==> src/rtl/register_pkg.sv <==
// Shared sizing defaults and lane-count helper for the lane-masked register.
package register_pkg;

    localparam int DEFAULT_DATA_WIDTH = 16;
    localparam int DEFAULT_LANE_WIDTH = 8;

    function automatic int lane_count(input int data_width, input int lane_width);
        return (data_width + lane_width - 1) / lane_width;
    endfunction

endpackage

==> src/rtl/register_lane.sv <==
// One write-mask lane of the register: async reset, sync clear, hold, per-lane inhibit.
// Latency 1 edge; no backpressure.
module register_lane #(
    parameter int                 WIDTH       = 8,
    parameter logic [WIDTH-1:0]   RESET_VALUE = '0
) (
    input  logic [WIDTH-1:0] d,
    input  logic             clk,
    output logic [WIDTH-1:0] q,
    input  logic             rst,
    input  logic             hold,
    input  logic             clr,
    input  logic             wmask_n
);

    // Every control is compared against 1 so a floating (X/Z) pin falls through to a plain load.
    always_ff @(posedge clk or posedge rst) begin
        if (rst) begin
            q <= RESET_VALUE;
        end else if (clr == 1'b1) begin
            q <= RESET_VALUE;
        end else if (hold == 1'b1) begin
            q <= q;
        end else if (wmask_n == 1'b1) begin
            q <= q;
        end else begin
            q <= d;
        end
    end

endmodule

==> src/rtl/register.sv <==
// Lane-masked D register with hold and clear; REGISTER_PARITY_EN adds a registered parity output q_par.
// Latency 1 edge from d to q; no backpressure (hold/wmask_n simply keep stored lanes).
module register
    import register_pkg::*;
#(
    parameter int                      DATA_WIDTH  = DEFAULT_DATA_WIDTH,
    parameter logic [DATA_WIDTH-1:0]   RESET_VALUE = '0,
    parameter int                      LANE_WIDTH  = DEFAULT_LANE_WIDTH,
    localparam int                     NUM_LANES   = lane_count(DATA_WIDTH, LANE_WIDTH)
) (
    input  logic [DATA_WIDTH-1:0] d,
    input  logic                  clk,
    output logic [DATA_WIDTH-1:0] q,
    input  logic                  rst,
    input  logic                  hold,
    input  logic                  clr,
    input  logic [NUM_LANES-1:0]  wmask_n
`ifdef REGISTER_PARITY_EN
    ,
    output logic                  q_par
`endif
);

    for (genvar i = 0; i < NUM_LANES; i++) begin : g_lane
        localparam int LO = i * LANE_WIDTH;
        // The top lane is shortened when DATA_WIDTH is not a multiple of LANE_WIDTH.
        localparam int W  = (DATA_WIDTH - LO < LANE_WIDTH) ? (DATA_WIDTH - LO) : LANE_WIDTH;

        register_lane #(
            .WIDTH       (W),
            .RESET_VALUE (RESET_VALUE[LO +: W])
        ) u_lane (
            .d       (d[LO +: W]),
            .clk     (clk),
            .q       (q[LO +: W]),
            .rst     (rst),
            .hold    (hold),
            .clr     (clr),
            .wmask_n (wmask_n[i])
        );
    end

`ifdef REGISTER_PARITY_EN
    logic [DATA_WIDTH-1:0] q_next;

    // Parity is taken from the value the lanes will store, so it lands on the same edge as q.
    for (genvar j = 0; j < NUM_LANES; j++) begin : g_next
        localparam int LO = j * LANE_WIDTH;
        localparam int W  = (DATA_WIDTH - LO < LANE_WIDTH) ? (DATA_WIDTH - LO) : LANE_WIDTH;

        assign q_next[LO +: W] = (wmask_n[j] == 1'b1) ? q[LO +: W] : d[LO +: W];
    end

    always_ff @(posedge clk or posedge rst) begin
        if (rst) begin
            q_par <= ^RESET_VALUE;
        end else if (clr == 1'b1) begin
            q_par <= ^RESET_VALUE;
        end else if (hold == 1'b1) begin
            q_par <= q_par;
        end else begin
            q_par <= ^q_next;
        end
    end
`endif

endmodule

==> config.mk <==
export PLATFORM = asap7
export DESIGN_NAME = register
export DESIGN_NICKNAME = d
export VERILOG_FILES = /design/src/rtl/register_pkg.sv /design/src/rtl/register_lane.sv /design/src/rtl/register.sv
export SDC_FILE = /design/constraint.sdc
export NUM_CORES = 1
export LEC_CHECK = 0
export BUFFER_PORTS_ARGS = -buffer_cell BUFx2_ASAP7_75t_R
export CORE_UTILIZATION = 49
export CORNER = TC
export CTS_BUF_LIST = BUFx16f_ASAP7_75t_R
export DETAILED_ROUTE_END_ITERATION = 10
export PLACE_DENSITY = 0.8
export RECOVER_POWER = 25
export SETUP_SLACK_MARGIN = 50.0
export SYNTH_ARGS = -nofsm -noshare
export SYNTH_HDL_FRONTEND = slang
export SYNTH_SLANG_ARGS = --single-unit
export TNS_END_PERCENT = 10
==> constraint.sdc <==
# times in ps, capacitances in fF
create_clock -name clk -period 150 [get_ports clk]
set_input_delay 22.5 -clock clk [delete_from_list [all_inputs] [get_ports clk]]
set_output_delay 22.5 -clock clk [all_outputs]
set_load 2 [all_outputs]
Word level (Yosys, flattened, before mapping)
Cells that the tools add are included.
{ "op_classes": {"magnitude_cmp": 0, "bitwise": 0, "mul": 0, "n_eq_ne": 3, "n_reduce_logical": 2, "n_shift": 0, "mux": 6, "div": 0, "n_addsub": 0} }
{ "op_table": {"columns": ["op", "count"], "rows": [
  ["$mux 8", 6],
  ["$ne 2x2->1 const B", 2],
  ["$reduce_and 2->1", 2],
  ["$ne 2x1->1 const B", 1]
]} }
{ "word_totals": {"rom_bits": 0, "ramBits": 0, "memories": 0, "output_inout_bits": 16, "reg_bits": 16, "latchBits": 0, "in_bits": 22} }

Depth between registers and ports, before layout
Gate-level depths: netlist of run 1.
{ "logic_depth": {"word_depth": 3, "depth_mapped": 4, "depth_no_buf": 3} }

By module
A second synthesis of run 1 with hierarchy kept.
{ "hier_totals": {"hier_cells": 88, "area_unflattened_um2": 12.131} }
{ "modules_own_cells": {"columns": ["mod", "cells_per_inst", "area_per_inst_um2", "seq_area_each_um2", "instances"], "rows": [
  ["register_lane", 44, 6.065, 3.033, 2]
]} }

Least setup slack after synthesis of run 1
OpenSTA, ideal clock, no wires.
{ "synth_timing": {"kind": "input port to flip-flop", "startpoint": "in clr", "endpoint": "reg g_lane[0].u_lane.q[3]", "arrival_ps": 100.6, "slack_ps": 30.6, "required_ps": 131.2, "n_path_buf": 1, "setup_time_ps": 18.8, "stages": 3, "path_cell_list": "INVx1 BUFx2 OA21x2"} }
{ "synth_between": {"elab_chain_cells": 2, "elab_cells_between_ends": 4, "classes_between": "eq/ne (2); mux (1); reduce/logical (1)"} }
{ "synth_lines": {"columns": ["item", "line", "source"], "rows": [
  ["start, declared", "register.sv:16", "input logic clr,"],
  ["$ne 2x2->1 (no source line) / $ne 2x1->1 (equally long branches)", null, null],
  ["$reduce_and 2->1 (no source line)", null, null],
  ["end signal, assigned", "register_lane.sv:23", "q <= q;"],
  ["end signal, assigned", "register_lane.sv:25", "q <= q;"],
  ["end, declared", "register_lane.sv:9", "output logic [WIDTH-1:0] q,"]
]} }
Parallel ways exist; a longest one is shown, timed or not.
A chain may end at the register's enable or synchronous reset.

Worst setup path after layout of run 1
{ "layout_timing": {"startpoint": "reg g_lane[1].u_lane.q[2]", "endpoint": "out q[10]"} }
{ "layout_rtl": {"columns": ["item", "line", "source"], "rows": [
  ["start, declared", "register_lane.sv:9", null],
  ["start signal, assigned", "register_lane.sv:23", null],
  ["start signal, assigned", "register_lane.sv:25", null],
  ["end, declared", "register.sv:13", "output logic [DATA_WIDTH-1:0] q,"]
]} }
No word-level cell between the ends.

==> results of run 1 <==
## worst reg2reg max path, delay by kind of cell, from the launching register on
family,cells,stage delay (ps)
AO/OA/AOI/OAI,1,20
AND/OR/NAND/NOR,1,9
buffers and inverters,2,40
flip-flops,1,59
## final timing paths
| check | start | end | slack (ps) | depth (start not counted) |
|---|---|---|---|---|
| max | g_lane[1].u_lane.q[2] | q[10] | -4 | 2 |
| min | rst | g_lane[1].u_lane.q[3] | 17 | 2 |
| max reg2reg | g_lane[1].u_lane.q[0] | g_lane[1].u_lane.q[0] | 5 | 4 |
| min reg2reg | g_lane[0].u_lane.q[2] | g_lane[0].u_lane.q[2] | 84 | 2 |
| max in group asynchronous | rst | g_lane[0].u_lane.q[1] | 109 | 2 |
| min in group clk | d[13] | g_lane[1].u_lane.q[5] | 28 | 3 |
## routing by layer
layer / GRT usage, % / part of all wire [%] / up-vias
M1: - / - / 384
M2: 10.6 / 32 / 455
M3: 13.5 / 51 / 58
M4: 2.86 / 9.0 / 24
M5: 3.53 / 7.7 / 0
M6: 0 / 0 / 0
M7: 0 / 0 / -
## metrics by stage
stage               total power [W]  worst slack, ps
finish                     0.000348            -3.97
global route               0.000355            -5.93
CTS                        0.000348            -1.89
detailed placement         0.000146            -6.15
global placement           0.000145            -3.31
floorplan                  0.000128             31.6
## what timing repair did
item / in CTS / in global routing
pin swaps: 23 / 15
setup buffers: 15 / 1
setup endpoints to repair: 32 / 32
resized for setup: 17 / 0
hold buffers: 0 / 0
## cell usage in the layout, fill, tap and decap left out
| cell type | count |
|---|---|
| BUFx3 | 32 |
| BUFx2 | 21 |
| INVx1 | 16 |
| DFFASRHQNx1 | 16 |
| TIEHIx1 | 16 |
| NOR2x1 | 15 |
| OA21x2 | 15 |
| AND2x2 | 11 |
| AND2x4 | 4 |
| INVx2 | 3 |
| BUFx16f | 3 |
| BUFx6f | 3 |
| NOR2x2 | 2 |
| OR3x1 | 1 |
| OA211x2 | 1 |
## cells by family after synthesis
kind of cell    count (synthesis)  share of synthesized area [%]
buf+inv                        21                           11.2
other cells                     1                          0.353
compound gates                 16                           13.3
simple gates                   33                           26.1
flops                          16                           49.0
## area by class of cell
cell class / count / area share [%]
timing repair buffer: 56 / 24.7
clock buffer: 3 / 4.98
tie: 16 / 3.63
multi-input combinational: 49 / 25.3
tap: 36 / 5.44
inverter: 18 / 4.23
sequential: 16 / 31.4
clock inverter: 1 / 0.302
## where the power goes
part	switching, W	internal [W]	total (W)	leakage [nW]
clock network	0.0000523	0.000140	0.000192	1.59
registers	0.00000335	0.0000857	0.0000890	2.38
logic	0.0000295	0.0000367	0.0000663	14.1
==> impl_metrics.csv, run 1 <==
group,metric,value,unit
grt,grt_pass1_wl,386,um
finish,nNetsFinal,182,
setup_path,critical-path-top-delay-family,"flip-flops",
timing,setup_total_negative_slack,-11.4,ps
floorplanning,placementRows,18,
grt,grtUsageTotal,6.20,%
finish,number_of_flip_flops_in_the_largest_register,16,
timing,postLayoutSetupSlackWorst,-3.97,ps
place,port_buffers,37,
finish,drive_gt1_share,59.7,%
hold_path,min_path_type,"input pin to asynchronous set/reset pin",
logic_synthesis,synth_seq_area_share,49.0,%
finish,finalNonFillerCells,195,
drt,post-route-drc-count,0,
setup_path,worstSetupPathType,"flip-flop to output pin",
logic_synthesis,synth_area_leader_cell,"DFFASRHQNx1",
clocking,clkTransAtPathRegs,9,ps
drt,amount_of_wire_on_m3_after_detailed_routing,113,um
place,gp_congestion,0.482,
drt,first_pass_iters,2,
setup_path,largest_stage_delay_on_the_critical_path,61,ps
timing,final_hold_viol_count,0,
floorplanning,chip_width,7.03,um
place,placed_area,16.6,um2
power,pwrdens,18000,mW/mm2
logic_synthesis,synth_largest_type_area_fraction,49.0,%
finish,regMostFlops,"g_lane.u_lane.q",
logic_synthesis,dominantRegCellSynth,"DFFASRHQNx1",
finish,final_cell_area,19.3,um2
floorplanning,io_pins,38,
drt,wirelength_m2,70,um
setup_path,ordered_cell_list_for_the_critical_path,"INVx1 -> BUFx3",
drt,total_via_count_after_detailed_routing,921,
floorplanning,design.core.area,24.1,um2
logic_synthesis,ys_warnings,1,
drt,detail_route.wirelength,222,um
clocking,cts_buffers,3,
timing,rsz0062_at_grt,"true",
clocking,cts_tree,"built",
drt,vias_cell,4.72,
setup_path,critical_path_buf_inv_count,2,
timing,slew_violations,0,
place,numPlacedInstances,175,
clocking,cts-htree-levels,1,
drt,drc_marker_count_from_the_first_detailed_route_iteration,6,
timing,worst-slew-pin-transition,128,ps
finish,antennaDiodeCount,0,
logic_synthesis,yosysMostFrequentCell,"INVx1",
run_status,failed_checks,"negative setup slack",
grt,grt_pass1_vias,958,
logic_synthesis,postSynthRegisterBits,16,
logic_synthesis,post_synth.cell_area_avg,0.142,um2
grt,grt_max_degree,17,
floorplanning,initial_core_util,51.3,%
floorplanning,overall_die_area,49.4,um2
finish,fillerInstances,114,
logic_synthesis,synth_unique_cells,12,
setup_path,crit_fanout,2,
grt,overflow,0,
place,hpwlAfterDp,173,um
logic_synthesis,post_synth_design_cell_area,12.4,um2
clocking,clockBufferDepth,2,
setup_path,crit_path_end_kind,"output pin",
setup_path,slowest_stage,"DFFASRHQNx1",
clocking,insertion_delay,35,ps
drt,drt-wirelength-per-cell,1.14,um
logic_synthesis,synth_top_cells_by_area,"DFFASRHQNx1 (49%), OA21x2 (12%), NOR2x1 (11%)",
finish,multiInputGateArea,4.88,um2
power,p_leak,18.0,nW
logic_synthesis,synth_cells,87,
finish,flow.area_growth_from_synthesis,56.0,%
power,peakVddDrop,15.1,mV
timing,final.min_clock_period,154,ps
timing,period_share,103,%
flow_run,cap_violations,0,
clocking,cts_root_buffer,"BUFx16f",
timing,setup-violations-final,7,
setup_path,cp_data_required_time,128,ps
floorplanning,dieHeight,7.03,um
finish,fin_util,80.0,%
timing,achievable-frequency,6490,MHz
timing,whs,16.9,ps
setup_path,timing.critical_path.arrival,131,ps
timing,worst_clock_skew,0,ps
logic_synthesis,synth_top_cells_by_count,"INVx1 (18), DFFASRHQNx1 (16), NOR2x1 (15), OA21x2 (15), AND2x2 (11)",
logic_synthesis,ys_async_sr_fraction,100,%
finish,ff_latch_area,6.07,um2
drt,m4WireLength,20,um
timing,relSlewSlack,60.1,%
drt,ant_nets,0,
setup_path,worstSetupStartpointType,"flip-flop",
clocking,cts.sink_count,16,
finish,reg_top3,"g_lane.u_lane.q x16",
run_status,status,"finished, violations left",
No activity file was read; power rests on OpenSTA's default activity.
==> inputs of run 2 (changes only) <==
- CORE_UTILIZATION: 49 -> 44
- PLACE_DENSITY: 0.8 -> 0.76
- clock period: 150 -> 130 ps (I/O delays scaled with it)
==> run 2 against run 1 <==
  * The flow still finishes with violations (negative setup slack)
  * Sequential power increased by 16%
  * Routed wire length increased by 1.4%
  * Clock skew unchanged
  * Register-to-register slack got worse by 10 ps
  * Power increased by 14%
  * First-iteration DRC count decreased by 17%
  * Clock power increased by 12%
  * Sequential share of layout area decreased by 0.095 points
  * Count of clock-buffer cells in the layout unchanged
  * Utilization decreased by 7.9 points
  * Highest routed layer unchanged
  * Combinational power increased by 17%
==> impl_metrics.csv, run 2 (same netlist as run 1, synthesis figures left out) <==
group,metric,value,unit
clocking,insertion_delay,35,ps
floorplanning,initial_core_util,46.1,%
drt,first_pass_iters,2,
timing,achievable-frequency,6770,MHz
setup_path,ordered_cell_list_for_the_critical_path,"INVx1 -> BUFx3",
finish,commonest_non_fill_non_tap_cell_in_the_layout,"BUFx3",
finish,antennaDiodeCount,0,
setup_path,worstSetupStartpointType,"flip-flop",
floorplanning,io_pins,38,
hold_path,min_path_type,"input pin to asynchronous set/reset pin",
floorplanning,overall_die_area,53.3,um2
power,peakVddDrop,12.2,mV
power,p_leak,17.9,nW
place,dp_slack,-23.8,ps
floorplanning,dieHeight,7.30,um
finish,number_of_flip_flops_in_the_largest_register,16,
place,hpwlAfterDp,177,um
run_status,status,"finished, violations left",
drt,post-route-drc-count,0,
finish,regMostFlops,"g_lane.u_lane.q",
timing,period_share,114,%
setup_path,crit_path_end_kind,"output pin",
power,pwrdens,20400,mW/mm2
timing,setup-violations-final,29,
grt,grt_pass1_wl,399,um
setup_path,crit_fanout,2,
finish,drive_gt1_share,59.1,%
drt,drt-wirelength-per-cell,1.14,um
floorplanning,design.core.area,26.9,um2
clocking,cts-htree-levels,1,
finish,flow.area_growth_from_synthesis,56.4,%
run_status,failed_checks,"negative setup slack",
drt,drc_marker_count_from_the_first_detailed_route_iteration,5,
finish,final_cell_area,19.4,um2
grt,grt_pass1_vias,974,
setup_path,timing.critical_path.arrival,128,ps
timing,final.min_clock_period,148,ps
clocking,cts_buffers,3,
power,total_power,0.000395,W
clocking,clockBufferDepth,2,
clocking,clkTransAtPathRegs,9,ps
finish,fin_util,72.1,%
floorplanning,chip_width,7.30,um
place,port_buffers,37,
clocking,cts.sink_count,16,
setup_path,slowest_stage,"DFFASRHQNx1",
grt,overflow,0,
timing,postLayoutSetupSlackWorst,-17.8,ps
finish,reg_top3,"g_lane.u_lane.q x16",
floorplanning,placementRows,19,
setup_path,critical_path_buf_inv_count,2,
finish,nNetsFinal,183,
timing,worst-slew-pin-transition,68.6,ps
timing,rsz0062_at_grt,"true",
clocking,cts_root_buffer,"BUFx16f",
setup_path,worstSetupPathType,"flip-flop to output pin",
place,gp_congestion,0.470,
grt,grt_max_degree,17,
place,placed_area,16.8,um2
drt,detail_route.wirelength,225,um
timing,final_hold_viol_count,0,
drt,total_via_count_after_detailed_routing,910,
setup_path,cp_data_required_time,111,ps
timing,relSlewSlack,78.6,%
grt,grtUsageTotal,6.05,%
timing,worst_clock_skew,0,ps
setup_path,critical-path-top-delay-family,"flip-flops",
flow_run,cap_violations,0,
clocking,cts_tree,"built",
setup_path,largest_stage_delay_on_the_critical_path,60,ps
drt,vias_cell,4.62,
finish,mostFrequentLayoutCells,"BUFx3 (32), BUFx2 (22), INVx1 (17), DFFASRHQNx1 (16), TIEHIx1 (16)",
timing,whs,15.4,ps
drt,ant_nets,0,
timing,slew_violations,0,
finish,fillerInstances,145,
[run 2: cell types whose count changed in the layout (fill, tap and decap cells not counted)]
cell	before	now
BUFx2	21	22
INVx1	16	17
INVx2	3	1
[run 2: timing repair]
action                     in CTS  in global routing
hold buffers                    0                  0
pin swaps                       9                  2
setup buffers                  15                  0
hold endpoints to repair        0                  0
gates resized for setup        17                  0
setup endpoints to repair      32                 32
[run 2: metrics by stage]
stage                     setup TNS [ps]  cells
final                               -292    197
after global routing                -397    197
after detailed placement            -325    179
after floorplan                        0    102
after CTS                           -295    197
after global placement              -290    179
[run 2: final timing paths]
kind | slack [ps] | startpoint | depth (start not counted) | end
worst max-delay path | -18 | g_lane[1].u_lane.q[3] | 2 | q[11]
worst min-delay path | 15 | rst | 3 | g_lane[0].u_lane.q[1]
worst max register to register | -5 | g_lane[0].u_lane.q[0] | 3 | g_lane[0].u_lane.q[0]
worst min register to register | 84 | g_lane[0].u_lane.q[2] | 2 | g_lane[0].u_lane.q[2]
max in group asynchronous | 98 | rst | 3 | g_lane[1].u_lane.q[0]
min in group clk | 26 | d[4] | 3 | g_lane[0].u_lane.q[4]
[run 2: layout make-up]
cell class                 instances  area [um2]  share of cell area, %
clock buffer                       3       0.962                   4.97
inverter                          18       0.802                   4.14
multi-input combinational         49        4.88                   25.2
sequential                        16        6.07                   31.3
tap                               38        1.11                   5.72
tie                               16       0.700                   3.61
timing repair buffer              57        4.84                   25.0
[run 2: routing by layer]
layer  GRT usage [%]  up-vias  wire length, um
M5              3.99        0               19
M3              12.4       50              111
M2              11.1      451               73
M7                 0        -                0
M6                 0        0                0
M1                 -      385                -
M4              2.36       24               21
[run 2: power breakdown]
| group | switching (W) | total [W] | internal [W] | leakage (nW) |
|---|---|---|---|---|
| registers | 0.00000378 | 0.000103 | 0.0000989 | 2.38 |
| clock network | 0.0000560 | 0.000215 | 0.000159 | 1.53 |
| logic | 0.0000342 | 0.0000773 | 0.0000431 | 14.0 |
[run 2: tightest hold or removal path, cell delays in order]
cell and delay, ps:
BUFx2 15, INVx1 6, BUFx2 39
==> inputs of run 3 (changes only) <==
- BUFFER_PORTS_ARGS: -buffer_cell BUFx2_ASAP7_75t_R -> not set
- CORE_UTILIZATION: 44 -> 54
- DONT_BUFFER_PORTS: not set -> 1
- PLACE_DENSITY: 0.76 -> 0.74
==> run 3 against run 2 <==
  * The run still ends with negative setup slack unresolved
  * Clock power increased by 2%
  * Critical path depth unchanged
  * Sequential share of layout area increased by 8.4 points
  * Flip-flop and latch count unchanged
  * Die area decreased by 14%
  * Hold slack got worse by 6.7 ps
  * Combinational power decreased by 42%
  * Maximum frequency increased by 1.9%
  * Register-to-register slack improved by 12 ps
  * Worst setup slack improved by 2.7 ps
  * Critical path type unchanged
  * Critical endpoint is now q[2]
  * Largest cell class unchanged
==> impl_metrics.csv, run 3 (same netlist as run 1, synthesis figures left out) <==
group,metric,value,unit
floorplanning,chip_width,6.79,um
finish,reg_top3,"g_lane.u_lane.q x16",
drt,m4WireLength,30,um
finish,commonest_non_fill_non_tap_cell_in_the_layout,"INVx2",
timing,rsz0062_at_grt,"true",
grt,grt_pass1_vias,737,
setup_path,timing.reg2reg.setup_slack,6,ps
clocking,cts_buffers,3,
floorplanning,initial_core_util,56.7,%
timing,relSlewSlack,58.9,%
floorplanning,design.core.area,21.8,um2
hold_path,hold_path_startpoint,"d[3]",
setup_path,worstRegToRegCells,2,
drt,total_via_count_after_detailed_routing,706,
grt,grt_max_degree,17,
drt,amount_of_wire_on_m3_after_detailed_routing,81,um
clocking,insertion_delay,35,ps
power,power.internal,0.000280,W
power,clock_power_share,59.4,%
finish,regMostFlops,"g_lane.u_lane.q",
floorplanning,overall_die_area,46.1,um2
drt,vias_cell,4.94,
setup_path,timing.critical_path.from,"g_lane[0].u_lane.q[2]",
flow_run,cap_violations,0,
clocking,cts-htree-levels,1,
place,gp_congestion,0.490,
setup_path,crit-reg2reg-capture,"g_lane[0].u_lane.q[4]",
clocking,cts.sink_count,16,
finish,mostFrequentLayoutCells,"INVx2 (17), DFFASRHQNx1 (16), TIEHIx1 (16), NOR2x1 (15), OA21x2 (15)",
setup_path,largest_stage_delay_on_the_critical_path,58,ps
finish,flow.area_growth_from_synthesis,23.2,%
timing,period_share,112,%
hold_path,hold_end,"g_lane[0].u_lane.q[3]",
timing,setup-violations-final,16,
drt,maxUsedRoutingLayer,"M5",
timing,final.min_clock_period,145,ps
floorplanning,dieHeight,6.79,um
setup_path,crit-reg2reg-launch,"g_lane[0].u_lane.q[4]",
setup_path,cp_data_required_time,111,ps
grt,grt_pass1_wl,322,um
timing,final_hold_viol_count,0,
power,share_comb_of_total_power,12.2,%
floorplanning,placementRows,17,
setup_path,timing.critical_path.arrival,126,ps
setup_path,crit_fanout,2,
floorplanning,io_pins,38,
drt,wirelength_m2,65,um
run_status,failed_checks,"negative setup slack",
setup_path,crit_path_end_kind,"output pin",
setup_path,ordered_cell_list_for_the_critical_path,"INVx2 -> BUFx6f",
timing,worst_clock_skew,0,ps
setup_path,worstSetupStartpointType,"flip-flop",
finish,antennaDiodeCount,0,
hold_path,min_path_type,"input pin to flip-flop",
power,peakVddDrop,12.1,mV
clocking,cts_root_buffer,"BUFx16f",
clocking,cts.repair_timing.setup_buffer_count,0,
finish,fillerInstances,116,
setup_path,worstSetupPathType,"flip-flop to output pin",
drt,drc_marker_count_from_the_first_detailed_route_iteration,24,
place,dp_slack,5.28,ps
power,pwrdens,24300,mW/mm2
timing,slew_violations,0,
finish,drive_gt1_share,54.1,%
power,portion_of_total_power_attributed_to_sequential_cells,28.4,%
drt,detail_route.wirelength,197,um
timing,achievable-frequency,6890,MHz
setup_path,slowest_stage,"DFFASRHQNx1",
drt,drt-wirelength-per-cell,1.38,um
power,total_power,0.000370,W
power,power.switching_fraction,24.3,%
grt,grtUsageTotal,5.93,%
drt,post-route-drc-count,0,
drt,ant_nets,0,
hold_path,timing.hold.worst_path_depth,2,
clocking,cts_tree,"built",
finish,number_of_flip_flops_in_the_largest_register,16,
timing,postLayoutSetupSlackWorst,-15.1,ps
place,hpwlAfterDp,163,um
place,port_buffers,0,
grt,overflow,0,
clocking,clockBufferDepth,2,
power,switching_power,0.0000900,W
timing,setup_total_negative_slack,-123,ps
timing,worst-slew-pin-transition,132,ps
power,p_leak,11.8,nW
run_status,status,"finished, violations left",
drt,first_pass_iters,2,
clocking,clkTransAtPathRegs,9,ps
finish,nNetsFinal,132,
run 3: cell count changes in the layout (fill, tap and decap cells not counted):
cell / change
BUFx2: -21
BUFx3: -28
BUFx6f: -2
INVx1: -15
INVx2: +16
run 3: routing by layer:
| layer | vias up | GRT usage (%) |
|---|---|---|
| M5 | 0 | 4.43 |
| M1 | 284 | - |
| M2 | 354 | 12.2 |
| M6 | 0 | 0 |
| M3 | 50 | 9.82 |
| M7 | - | 0 |
| M4 | 18 | 3.37 |
run 3: layout make-up:
type	count	area, um2	share of cell area [%]
Clock buffer	3	0.962	6.31
Clock inverter	1	0.0583	0.382
Inverter	18	1.02	6.69
Multi-Input combinational cell	49	4.88	32.0
Sequential cell	16	6.07	39.8
Tap cell	34	0.991	6.50
Timing Repair Buffer	6	0.569	3.73
Tie cell	16	0.700	4.59
run 3: critical path: cells and delay by family, from the launching register on:
kind | cells | cell delay [ps]
flip-flops | 1 | 58
buffers and inverters | 2 | 32
run 3: timing repair:
| item | 4_1_cts | 5_1_grt |
|---|---|---|
| resized for setup | 16 | 0 |
| setup endpoints to repair | 32 | 32 |
| endpoints found under the hold margin | 16 | 0 |
| pin swaps | 23 | 19 |
| hold buffers | 1 | 0 |
| gates cloned | 0 | 0 |
run 3: power by group through the flow:
stage / logic (W) / registers (W) / clock network (W)
finish: 0.0000452 / 0.000105 / 0.000220
global route: 0.0000478 / 0.000106 / 0.000226
CTS: 0.0000451 / 0.000105 / 0.000222
detailed placement: 0.0000439 / 0.000105 / 0
global placement: 0.0000434 / 0.000105 / 0
floorplan: 0.0000430 / 0.000105 / 0
run 3: worst max-delay path by stage:
stage,end,slack [ps],depth (start not counted)
finish,q[2],-15,2
global placement,g_lane[0].u_lane.q[5],6,3
CTS,q[2],-16,2
floorplan,g_lane[0].u_lane.q[2],14,2
global route,q[2],-19,2
detailed placement,g_lane[0].u_lane.q[5],5,3
run 3: metrics by stage:
stage / hold slack, ps / area, um2 / cells / util [%]
floorplan: 30.8 / 13.1 / 102 / -
global placement: 35.9 / 13.9 / 138 / 63.6
detailed placement: 37.1 / 13.9 / 138 / 63.6
CTS: 8.26 / 15.3 / 143 / 69.9
global route: 7.97 / 15.3 / 143 / 69.9
finish: 8.61 / 15.3 / 143 / 69.9
